--- src/rtl/stonyman_readout.sv ---
// Stonyman image sensor frame sequencer with SPI ADC capture.
// Walks rows/columns, converts each pixel and hands it out over ready/valid.
module stonyman_readout #(
  parameter int ROWS       = 112,
  parameter int COLS       = 112,
  parameter int PULSE_CYC  = 2,
  parameter int SETTLE_CYC = 8,
  parameter int SCLK_DIV   = 2,
  parameter int ADC_BITS   = 12
) (
  input  logic                clk,
  input  logic                reset,
  input  logic                start,
  output logic                busy,
  output logic                resv,
  output logic                resp,
  output logic                incv,
  output logic                incp,
  output logic                inphi,
  output logic                cs_n,
  output logic                sclk,
  input  logic                miso,
  output logic [ADC_BITS-1:0] pix_data,
  output logic [7:0]          pix_row,
  output logic [7:0]          pix_col,
  output logic                pix_valid,
  input  logic                pix_ready,
  output logic                frame_done
);

  typedef enum logic [3:0] {
    IDLE, RESV, RESP, SETTLE, CONV,
    OUT, INCP, INCV, DONE
  } state_e;

  localparam logic [15:0] P1   = 16'(PULSE_CYC - 1);
  localparam logic [15:0] PC   = 16'(PULSE_CYC);
  localparam logic [15:0] S1   = 16'(SETTLE_CYC - 1);
  localparam logic [15:0] HD   = 16'(SCLK_DIV);
  localparam logic [15:0] PER1 = 16'(2 * SCLK_DIV - 1);
  localparam logic [7:0]  LR   = 8'(ROWS - 1);
  localparam logic [7:0]  LC   = 8'(COLS - 1);

  state_e              state_q, state_d;
  logic [15:0]         cnt_q, cnt_d;
  logic [3:0]          bit_q, bit_d;
  logic [7:0]          row_q, row_d;
  logic [7:0]          col_q, col_d;
  logic [15:0]         sh_q, sh_d;
  logic [ADC_BITS-1:0] pd_q, pd_d;

  logic busy_q, busy_d;
  logic resv_q, resv_d;
  logic resp_q, resp_d;
  logic incv_q, incv_d;
  logic incp_q, incp_d;
  logic inphi_q, inphi_d;
  logic cs_n_q, cs_n_d;
  logic sclk_q, sclk_d;
  logic vld_q, vld_d;
  logic fd_q, fd_d;

  always_comb begin
    state_d = state_q;
    cnt_d   = cnt_q + 16'd1;
    bit_d   = bit_q;
    row_d   = row_q;
    col_d   = col_q;
    sh_d    = sh_q;
    pd_d    = pd_q;
    unique case (state_q)
      IDLE: begin
        cnt_d = '0;
        if (start) state_d = RESV;
      end
      RESV: begin
        row_d = '0;
        if (cnt_q == P1) begin
          state_d = RESP;
          cnt_d   = '0;
        end
      end
      RESP: begin
        col_d = '0;
        if (cnt_q == P1) begin
          state_d = SETTLE;
          cnt_d   = '0;
        end
      end
      SETTLE: begin
        if (cnt_q == S1) begin
          state_d = CONV;
          cnt_d   = '0;
          bit_d   = '0;
        end
      end
      CONV: begin
        // first clk cycle of the sclk high phase
        if (cnt_q == HD) sh_d = {sh_q[14:0], miso};
        if (cnt_q == PER1) begin
          cnt_d = '0;
          bit_d = bit_q + 4'd1;
          if (bit_q == 4'd15) begin
            state_d = OUT;
            pd_d    = sh_d[ADC_BITS-1:0];
          end
        end
      end
      OUT: begin
        cnt_d = '0;
        if (pix_ready) state_d = INCP;
      end
      INCP: begin
        if (cnt_q == P1) begin
          cnt_d = '0;
          if (col_q < LC) begin
            col_d   = col_q + 8'd1;
            state_d = SETTLE;
          end else if (row_q < LR) begin
            state_d = INCV;
          end else begin
            state_d = DONE;
          end
        end
      end
      INCV: begin
        if (cnt_q == P1) begin
          cnt_d   = '0;
          row_d   = row_q + 8'd1;
          state_d = RESP;
        end
      end
      DONE: begin
        cnt_d   = '0;
        state_d = IDLE;
      end
      default: begin
        cnt_d   = '0;
        state_d = IDLE;
      end
    endcase

    busy_d  = state_d != IDLE;
    resv_d  = state_d == RESV;
    resp_d  = state_d == RESP;
    incv_d  = state_d == INCV;
    incp_d  = state_d == INCP;
    inphi_d = (state_d == SETTLE) && (cnt_d < PC);
    cs_n_d  = state_d != CONV;
    sclk_d  = (state_d == CONV) && (cnt_d >= HD);
    vld_d   = state_d == OUT;
    fd_d    = state_d == DONE;
  end

  always_ff @(posedge clk) begin
    if (reset) begin
      state_q <= IDLE;
      cnt_q   <= '0;
      bit_q   <= '0;
      row_q   <= '0;
      col_q   <= '0;
      sh_q    <= '0;
      pd_q    <= '0;
      busy_q  <= 1'b0;
      resv_q  <= 1'b0;
      resp_q  <= 1'b0;
      incv_q  <= 1'b0;
      incp_q  <= 1'b0;
      inphi_q <= 1'b0;
      cs_n_q  <= 1'b1;
      sclk_q  <= 1'b0;
      vld_q   <= 1'b0;
      fd_q    <= 1'b0;
    end else begin
      state_q <= state_d;
      cnt_q   <= cnt_d;
      bit_q   <= bit_d;
      row_q   <= row_d;
      col_q   <= col_d;
      sh_q    <= sh_d;
      pd_q    <= pd_d;
      busy_q  <= busy_d;
      resv_q  <= resv_d;
      resp_q  <= resp_d;
      incv_q  <= incv_d;
      incp_q  <= incp_d;
      inphi_q <= inphi_d;
      cs_n_q  <= cs_n_d;
      sclk_q  <= sclk_d;
      vld_q   <= vld_d;
      fd_q    <= fd_d;
    end
  end

  assign busy       = busy_q;
  assign resv       = resv_q;
  assign resp       = resp_q;
  assign incv       = incv_q;
  assign incp       = incp_q;
  assign inphi      = inphi_q;
  assign cs_n       = cs_n_q;
  assign sclk       = sclk_q;
  assign pix_data   = pd_q;
  assign pix_row    = row_q;
  assign pix_col    = col_q;
  assign pix_valid  = vld_q;
  assign frame_done = fd_q;

endmodule

--- config.mk ---
export PLATFORM = ihp-sg13g2
export DESIGN_NAME = stonyman_readout
export DESIGN_NICKNAME = d
export VERILOG_FILES = /design/src/rtl/stonyman_readout.sv
export SDC_FILE = /design/constraint.sdc
export NUM_CORES = 1
export LEC_CHECK = 0
export ABC_AREA = 0
export BUFFER_PORTS_ARGS = -buffer_cell sg13g2_buf_1
export CORE_MARGIN = 20
export CORE_UTILIZATION = 54
export CTS_CLUSTER_SIZE = 4
export DETAILED_ROUTE_END_ITERATION = 12
export MAX_ROUTING_LAYER = Metal4
export PLACE_DENSITY_LB_ADDON = 0.08
export RECOVER_POWER = 100
export SYNTH_ARGS = -nofsm -noshare
export SYNTH_HDL_FRONTEND = slang
export SYNTH_SLANG_ARGS = --single-unit
--- constraint.sdc ---
create_clock -name clk -period 1.75 [get_ports clk]
set_input_delay 0.175 -clock clk [delete_from_list [all_inputs] [get_ports clk]]
set_output_delay 0.175 -clock clk [all_outputs]
set_load 0.005 [all_outputs]
==> impl_metrics.py, run 1 <==
metrics = {
    "synth": {
        "synth_area_leader_cell": "dfrbpq_1",
        "synth_warnings": 1,
        "ys.flop_type": "dfrbpq_1",
        "synth_top_cell_area_share_pct": 47.7,
        "synthTopCellsByCount": "nand2_1, dfrbpq_1, a21oi_1",
        "yosysMostFrequentCell": "nand2_1",
        "syn_avg_cell_area_um2": 16.2,
        "netlist-cell-type-count": 39,
        "syn-cell-area_um2": 7500,
        "ys_seq_area_share_pct": 47.7,
        "netlist_instances": 463,
        "ys_ff_latch": 73,
        "synth_area_leaders": "dfrbpq_1, nand2_1, a21oi_1",
    },
    "route": {
        "via_per_inst": 5.72,
        "drt_iter0_drc": 181,
        "postRouteAntennaNets": 0,
        "post_drt_wl_per_cell_um": 21.2,
        "route.metal3.wl_um": 5700,
        "wl_metal4_um": 404,
        "drtPass1Iterations": 4,
        "routed_wl_um": 12800,
        "drc": 0,
        "via_count": 3450,
        "wl_metal2_um": 6660,
    },
    "timing": {
        "drv_fanout": 1,
        "period_share_pct": 92.6,
        "setup_violations": 0,
        "clock_skew_ns": 0.00733,
        "max_slew_margin_pct": 87.1,
        "max_clock_freq_mhz": 617,
        "max_slew.worst_pin.slew_ns": 0.323,
        "drv_slew": 0,
        "setup_tns_ns": 0,
        "hold_violations": 0,
        "grt_setup_unrepaired": "false",
        "period_needed_ns": 1.62,
    },
    "critical_path": {
        "path_cells": "or4_2 > nor4_2 > nand2_2 > buf_1 > buf_4 > mux2_1 > nand2_1 > a21oi_1",
        "path_class": "reg -> reg",
        "required_ns": 1.95,
        "arrival_ns": 1.83,
        "endpoint": "pix_data[4]",
        "cp-start-kind": "register",
        "worstSetupStartpoint": "cnt_q[7]",
        "slowest_delay_ns": 0.28,
        "worst_r2r_path_depth": 8,
        "reg2reg_to": "pix_data[4]",
        "crit_fanout": 8,
        "rrSetupSlack_ns": 0.13,
        "worstSetupEndpointType": "register",
        "crit_path_top_delay_cell": "or4_2",
        "r2r_start": "cnt_q[7]",
    },
    "layout": {
        "final_nets": 603,
        "nFillCells": 691,
        "post-route-cell-area_um2": 8580,
        "stdcell_count": 603,
        "antenna_cells": 0,
        "area_growth_syn_to_layout_pct": 14.4,
        "drive_above_1_share_pct": 6.14,
    },
    "die": {
        "nWellTaps": 0,
        "num_rows": 30,
        "dieArea_um2": 24900,
        "die_h_um": 158,
        "initial_core_util_pct": 56.2,
        "coreArea_um2": 13300,
        "die_width_um": 158,
        "io_pins": 43,
    },
    "clock_network": {
        "clkSinkCount": 73,
        "tritoncts": "done",
        "worst_skew_pair.late_latency_ns": 0.34,
        "cts_buffer_depth": 2,
        "cts_max_level": 4,
        "clockRootBuffer": "buf_4",
        "clk_pin_slew_ns": 0.03,
        "cts_buffers": 17,
        "holdBufCountCts": 0,
    },
    "global_routing": {
        "grt_max_degree": 17,
        "overflow": 0,
        "grt_pass1_wl_um": 20900,
        "antenna_found_initial": 0,
        "grt_pass1_vias": 3492,
        "grt_usage_pct": 10.1,
    },
    "pwr": {
        "ir_worst_vdd_mv": 6.88,
        "power_mw": 3.52,
        "p_leak_nw": 332,
        "p_per_area_nw_per_um2": 410,
    },
    "place": {
        "placed_cells": 579,
        "hpwl_um": 10000,
        "portBuffers": 42,
        "gp_congestion": 0.652,
        "placed_area_um2": 8140,
    },
    "hold_path": {
        "hold_class": "in -> reg",
    },
    "outcome": {
        "status": "finished with violations",
        "violations": "max-fanout violations",
    },
    "run": {
        "maxCapViolCount": 0,
    },
}
[worst min-delay path by stage]
stage	cells after the start	start	to
after global placement	2	pix_data[7]	pix_data[7]
after detailed placement	2	pix_data[11]	pix_data[11]
final	3	miso	sh_q[0]
after CTS	3	miso	sh_q[0]
after floorplan	2	sh_q[11]	sh_q[11]
after global routing	3	miso	sh_q[0]
[logic make-up after synthesis]
logic type / share of synthesized area, %
other cells: 0.0968
compound gates: 10.6
flops: 47.7
mux: 3.14
buf+inv: 7.16
xor+xnor: 3.10
simple gates: 28.2
[layout make-up]
type	count	area, um2	area share, %
clock buffers	17	392	4.57
clock inverters	7	38.1	0.444
inverters	13	74.4	0.867
multi-input cells	341	3390	39.5
flip-flops and latches	73	3580	41.7
tie cells	73	530	6.18
repair buffers	79	582	6.79
[placed cells by master, fill, tap and decap left out, types with 5 or more instances in the layout]
cell type / count
nor4_2: 6
mux2_1: 13
xnor2_1: 7
or2_1: 6
nor2_1: 44
dfrbpq_1: 73
nand3_1: 15
and3_1: 7
nor3_1: 11
buf_8: 16
o21ai_1: 16
a221oi_1: 7
a21oi_1: 49
inv_1: 18
xor2_1: 9
nand2b_1: 5
nor2b_1: 6
nand2_1: 75
buf_1: 77
tiehi: 73
and2_1: 13
nor4_1: 6
nand4_1: 15
[repair_timing]
item | 4_1_cts | 5_1_grt
gates resized for setup | 0 | 1
setup buffers | 0 | 0
setup endpoints to repair | 0 | 1
[stage by stage]
stage                     utilization [%]  worst slack [ns]  hold slack [ns]
after global placement               61.1             0.119            0.281
after floorplan                         -             0.112            0.278
after detailed placement             61.1             0.116            0.287
after global routing                 64.3            0.0209           0.0203
after CTS                            64.3             0.105           0.0226
final                                64.3             0.129           0.0320
[layer usage]
layer,vias to the layer above,GRT usage (%),share of wire [%]
Metal3,75,11.7,45
Metal1,1846,-,-
Metal4,0,0.354,3.2
Metal5,-,-,0
Metal2,1529,17.8,52
[flip-flops by register name (all words and copies together), names as in the netlist]
signal     flops
pix_row        8
cs_n           1
state_q        4
busy           1
inphi          1
pix_col        8
sclk           1
sh_q          12
bit_q          4
incv           1
cnt_q         16
resv           1
pix_valid      1
incp           1
pix_data      12
resp           1
[critical path, delay by kind of cell, from the launching register on]
kind | cells | cell delay, ns
and+or+nand+nor | 4 | 0.76
DFF | 1 | 0.21
AOI/OAI and AO/OA | 1 | 0.09
buffers and inverters | 2 | 0.29
muxes | 1 | 0.14
[power breakdown]
group / switching, mW / total (mW) / internal [mW]
logic: 0.0708 / 0.0946 / 0.0237
registers: 0.00640 / 2.27 / 2.27
clock network: 0.452 / 1.15 / 0.700
(Power assumes the default switching activity.)
==> run 2, diff against run 1 <==
--- a/config.mk
+++ b/config.mk
@@ -7,13 +7,16 @@
 export LEC_CHECK = 0
 export ABC_AREA = 0
 export BUFFER_PORTS_ARGS = -buffer_cell sg13g2_buf_1
+export CELL_PAD_IN_SITES_DETAIL_PLACEMENT = 0
+export CELL_PAD_IN_SITES_GLOBAL_PLACEMENT = 1
 export CORE_MARGIN = 20
-export CORE_UTILIZATION = 54
+export CORE_UTILIZATION = 43
 export CTS_CLUSTER_SIZE = 4
 export DETAILED_ROUTE_END_ITERATION = 12
 export MAX_ROUTING_LAYER = Metal4
 export PLACE_DENSITY_LB_ADDON = 0.08
 export RECOVER_POWER = 100
+export SLEW_MARGIN = 40
 export SYNTH_ARGS = -nofsm -noshare
 export SYNTH_HDL_FRONTEND = slang
 export SYNTH_SLANG_ARGS = --single-unit
==> run 2 against run 1 <==
Effect of this change:
- the run still ends with max-fanout violations unresolved
- non-clock buffer count increased by 2
- largest cell class unchanged
- core utilization decreased by 14 points
- sequential power about the same
- sequential share of layout area about the same
==> impl_metrics.py, run 2 (same netlist as run 1, synthesis figures left out) <==
metrics = {
    "layout": {
        "final_common_cell": "buf_1",
        "nFillCells": 997,
        "stdcell_count": 605,
        "largest_register": "cnt_q",
        "largest_reg_flops": 16,
        "final_nets": 605,
        "post-route-cell-area_um2": 8590,
        "drive_above_1_share_pct": 6.12,
        "layout_common_cells": "buf_1, nand2_1, dfrbpq_1, tiehi, a21oi_1",
        "antenna_cells": 0,
        "area_growth_syn_to_layout_pct": 14.5,
    },
    "timing": {
        "setup_tns_ns": 0,
        "max_slew.worst_pin.slew_ns": 0.304,
        "clock_skew_ns": 0.00252,
        "setup_violations": 0,
        "whs_ns": 0.0483,
        "drv_fanout": 1,
        "max_clock_freq_mhz": 626,
        "drv_slew": 0,
        "max_slew_margin_pct": 87.9,
        "grt_setup_unrepaired": "true",
        "period_share_pct": 91.3,
        "hold_violations": 0,
        "period_needed_ns": 1.60,
    },
    "critical_path": {
        "required_ns": 1.95,
        "arrival_ns": 1.80,
        "cp-start-kind": "register",
        "crit_fanout": 8,
        "worstSetupEndpointType": "register",
        "path_class": "reg -> reg",
    },
    "route": {
        "routed_wl_um": 12900,
        "via_count": 3490,
        "via_per_inst": 5.77,
        "post_drt_wl_per_cell_um": 21.4,
        "postRouteAntennaNets": 0,
        "drc": 0,
        "drt_iter0_drc": 103,
        "drtPass1Iterations": 4,
    },
    "clock_network": {
        "clk_pin_slew_ns": 0.03,
        "clockRootBuffer": "buf_4",
        "tritoncts": "done",
        "worst_skew_pair.late_latency_ns": 0.33,
        "cts_buffer_depth": 2,
        "cts_buffers": 17,
        "clkSinkCount": 73,
        "cts_max_level": 4,
    },
    "place": {
        "hpwl_um": 10100,
        "gp_congestion": 0.593,
        "placed_area_um2": 8170,
        "portBuffers": 42,
        "placed_cells": 580,
    },
    "global_routing": {
        "grt_usage_pct": 8.73,
        "grt_pass1_wl_um": 21500,
        "antenna_found_initial": 0,
        "overflow": 0,
        "grt_max_degree": 17,
        "grt_pass1_vias": 3620,
    },
    "die": {
        "nWellTaps": 0,
        "num_rows": 34,
        "die_width_um": 172,
        "die_h_um": 172,
        "dieArea_um2": 29600,
        "coreArea_um2": 16900,
        "io_pins": 43,
        "initial_core_util_pct": 44.4,
    },
    "pwr": {
        "p_per_area_nw_per_um2": 411,
        "ir_worst_vdd_mv": 6.15,
        "p_leak_nw": 550,
        "power_mw": 3.53,
    },
    "hold_path": {
        "hold_class": "in -> reg",
    },
    "outcome": {
        "status": "finished with violations",
        "violations": "max-fanout violations",
    },
    "run": {
        "maxCapViolCount": 0,
    },
}
## run 2: cell count changes in the layout (fill, tap and decap cells not counted)
cell and delta:
nor4_2 -1, a21oi_1 +1, dlygate4sd2_1 +1, and3_2 +1, and3_1 -1, buf_2 +1
a21oi_2 -1, nor4_1 +1
## run 2: critical path, stage by stage (launching register included)
cell	delay [ns]
dfrbpq_1	0.24
nor4_2	0.24
nand3_1	0.15
buf_4	0.12
nor4_1	0.23
dlygate4sd2_1	0.33
nand2_1	0.07
a21oi_1	0.09
## run 2: area by class of cell
type	instances	area, um2	share of cell area [%]
clock buffer	17	392	4.56
clock inverter	7	38.1	0.444
inverter	13	74.4	0.866
multi-input combinational	341	3370	39.2
sequential	73	3580	41.7
tie	73	530	6.17
timing repair buffer	81	606	7.06
## run 2: power breakdown
group / switching [mW] / total (mW) / internal (mW)
logic: 0.0715 / 0.0972 / 0.0256
clock network: 0.460 / 1.16 / 0.700
registers: 0.00596 / 2.27 / 2.27
## run 2: per-stage QoR
step,util [%],setup slack [ns]
after floorplan,-,0.112
after global placement,48.3,0.132
after detailed placement,48.3,0.0778
after CTS,50.9,0.0585
after global routing,50.8,-0.00736
final,50.8,0.152
## run 2: worst paths after layout
kind                                   from     endpoint  slack, ns  depth (start not counted)
worst max-delay path               cnt_q[8]  pix_data[6]       0.15                          7
worst min-delay path                   miso      sh_q[0]       0.05                          3
worst max register to register     cnt_q[8]  pix_data[6]       0.15                          7
worst min register to register  pix_data[1]  pix_data[1]       0.29                          2
## run 2: what timing repair did
action,CTS,global route
hold buffers,0,0
setup endpoints to repair,0,8
resized for setup,0,2
setup buffers,0,1
## run 2: routing by layer
layer	part of all wire [%]	routed length, um	vias to the layer above	track usage [%]
Metal2	51	6560	1554	15.5
Metal4	3.4	435	0	0
Metal5	0	0	-	-
Metal1	-	-	1864	-
Metal3	46	5930	72	10.3
==> run 3, diff against run 2 <==
--- a/config.mk
+++ b/config.mk
@@ -14,7 +14,7 @@
 export CTS_CLUSTER_SIZE = 4
 export DETAILED_ROUTE_END_ITERATION = 12
 export MAX_ROUTING_LAYER = Metal4
-export PLACE_DENSITY_LB_ADDON = 0.08
+export PLACE_DENSITY_LB_ADDON = 0.1
 export RECOVER_POWER = 100
 export SLEW_MARGIN = 40
 export SYNTH_ARGS = -nofsm -noshare
==> run 3 against run 2 <==
Effect of this change:
- the flow still finishes with violations (max-fanout violations)
- worst setup slack got worse by 0.023 ns
- non-clock buffer count fell by 2
- cell count fell by 0.33%
- global-route usage rose by 0.057 points
- highest routed layer unchanged
- final area fell by 0.23%
- critical endpoint is now pix_row[6]
==> impl_metrics.py, run 3 (same netlist as run 1, synthesis figures left out) <==
metrics = {
    "hold_path": {
        "hold_class": "in -> reg",
        "holdPathEnd": "sh_q[0]",
        "holdCritStartpoint": "miso",
        "whs_path_depth": 3,
    },
    "timing": {
        "period_needed_ns": 1.62,
        "setup_tns_ns": 0,
        "period_share_pct": 92.6,
        "drv_fanout": 1,
        "hold_violations": 0,
        "setup_violations": 0,
        "max_slew.worst_pin.slew_ns": 0.280,
        "clock_skew_ns": 0.00811,
        "max_slew_margin_pct": 88.8,
        "drv_slew": 0,
        "max_clock_freq_mhz": 617,
    },
    "global_routing": {
        "antenna_found_initial": 0,
        "grt_busiest_layer": "Metal2",
        "overflow": 0,
        "globalRoutemetal3Util_pct": 10.0,
        "grt_max_degree": 17,
        "metal4_usage_pct": 0.218,
        "grt_pass1_wl_um": 21400,
        "grt_use_metal2_pct": 15.8,
        "grt_pass1_vias": 3525,
        "grt_usage_pct": 8.78,
    },
    "pwr": {
        "internal_power_mw": 2.99,
        "p_clk_share_pct": 33.2,
        "comb_power_share_pct": 2.7,
        "p_leak_nw": 546,
        "p_per_area_nw_per_um2": 414,
        "power_mw": 3.55,
        "p_sw_uw": 556,
        "seqPwrFrac_pct": 64.0,
        "switching_share_pct": 15.7,
        "ir_worst_vdd_mv": 6.39,
    },
    "layout": {
        "multi_input_area_um2": 3380,
        "ff_latch_area_um2": 3580,
        "largest_register": "cnt_q",
        "antenna_cells": 0,
        "nFillCells": 1012,
        "final_common_cell": "buf_1",
        "area_growth_syn_to_layout_pct": 14.2,
        "final_nets": 603,
        "post-route-cell-area_um2": 8570,
        "drive_above_1_share_pct": 6.14,
        "largest_reg_flops": 16,
        "layout_common_cells": "buf_1, nand2_1, dfrbpq_1, tiehi, a21oi_1",
    },
    "route": {
        "postRouteAntennaNets": 0,
        "drc": 0,
        "post_drt_wl_per_cell_um": 22.0,
        "via_per_inst": 5.68,
        "drt_iter0_drc": 123,
        "via_count": 3426,
        "drtPass1Iterations": 5,
        "routed_wl_um": 13200,
    },
    "critical_path": {
        "rrSetupSlack_ns": 0.13,
        "crit_path_top_delay_cell": "or4_2",
        "arrival_ns": 1.83,
        "crit_fanout": 7,
        "required_ns": 1.96,
        "cp-start-kind": "register",
        "reg2reg_to": "pix_row[6]",
        "path_cells": "or4_2 > nor4_2 > buf_1 > a21o_1 > nand4_1 > buf_1 > or3_1 > a21oi_2",
        "slowest_delay_ns": 0.28,
        "path_class": "reg -> reg",
        "path_common_cell": "buf_1",
        "worst_r2r_path_depth": 8,
        "r2r_start": "cnt_q[8]",
        "worstSetupEndpointType": "register",
    },
    "clock_network": {
        "clkSinkCount": 73,
        "clockRootBuffer": "buf_4",
        "cts_buffers": 17,
        "worst_skew_pair.late_latency_ns": 0.34,
        "clk_pin_slew_ns": 0.03,
        "tritoncts": "done",
        "cts_max_level": 4,
        "cts_buffer_depth": 2,
    },
    "die": {
        "die_width_um": 172,
        "nWellTaps": 0,
        "dieArea_um2": 29600,
        "initial_core_util_pct": 44.4,
        "num_rows": 34,
        "io_pins": 43,
        "coreArea_um2": 16900,
        "die_h_um": 172,
    },
    "place": {
        "hpwl_um": 10300,
        "gp_congestion": 0.614,
        "placed_area_um2": 8100,
        "portBuffers": 42,
    },
    "run": {
        "maxCapViolCount": 0,
    },
    "outcome": {
        "status": "finished with violations",
        "violations": "max-fanout violations",
    },
}
## run 3: changes by cell type in the layout (fill, tap and decap cells not counted), sizes merged
cell and change:
buf -1, dlygate4sd2 -1
## run 3: routing by layer
metal	up-vias	routed length (um)
Metal5	-	0
Metal3	68	5810
Metal4	0	395
Metal2	1510	7040
Metal1	1848	-
## run 3: area by class of cell
class	instances	share of cell area (%)
clock inverters	7	0.445
clock buffers	17	4.58
flip-flops and latches	73	41.7
multi-input cells	341	39.5
repair buffers	79	6.71
tie cells	73	6.19
inverters	13	0.868
## run 3: power by group through the flow
stage	Clock, mW	Combinational [mW]	Sequential, mW
2_1_floorplan	0	0.0761	2.29
3_3_place_gp	0	0.0938	2.30
3_5_place_dp	0	0.0939	2.30
4_1_cts	1.22	0.0940	2.27
5_1_grt	1.28	0.112	2.27
6_report	1.18	0.0967	2.27
## run 3: worst max-delay path by stage
stage	slack, ns	startpoint	end
finish	0.13	cnt_q[8]	pix_row[6]
global placement	0.11	cnt_q[7]	sclk
floorplan	0.11	cnt_q[7]	pix_row[7]
CTS	0.03	cnt_q[7]	sclk
detailed placement	0.05	cnt_q[7]	sclk
global route	-0.004	cnt_q[8]	pix_data[3]
## run 3: what timing repair did
action / CTS / global route
endpoints found under the setup margin: 0 / 12
setup buffers: 0 / 5
resized for setup: 0 / 2
hold buffers: 0 / 0
## run 3: per-stage QoR
step / hold WS [ns] / utilization (%) / worst slack (ns) / cells
after floorplan: 0.278 / - / 0.112 / 535
after global placement: 0.281 / 47.9 / 0.107 / 574
after detailed placement: 0.285 / 47.9 / 0.0466 / 574
after CTS: 0.0431 / 50.5 / 0.0294 / 598
after global routing: 0.0380 / 50.7 / -0.00402 / 603
final: 0.0487 / 50.7 / 0.130 / 603
## run 3: critical path: cells and delay by family, from the launching register on
| family | cells | cell delay, ns |
|---|---|---|
| AO/OA/AOI/OAI | 2 | 0.22 |
| buffers and inverters | 2 | 0.27 |
| flip-flops | 1 | 0.24 |
| AND/OR/NAND/NOR | 4 | 0.77 |
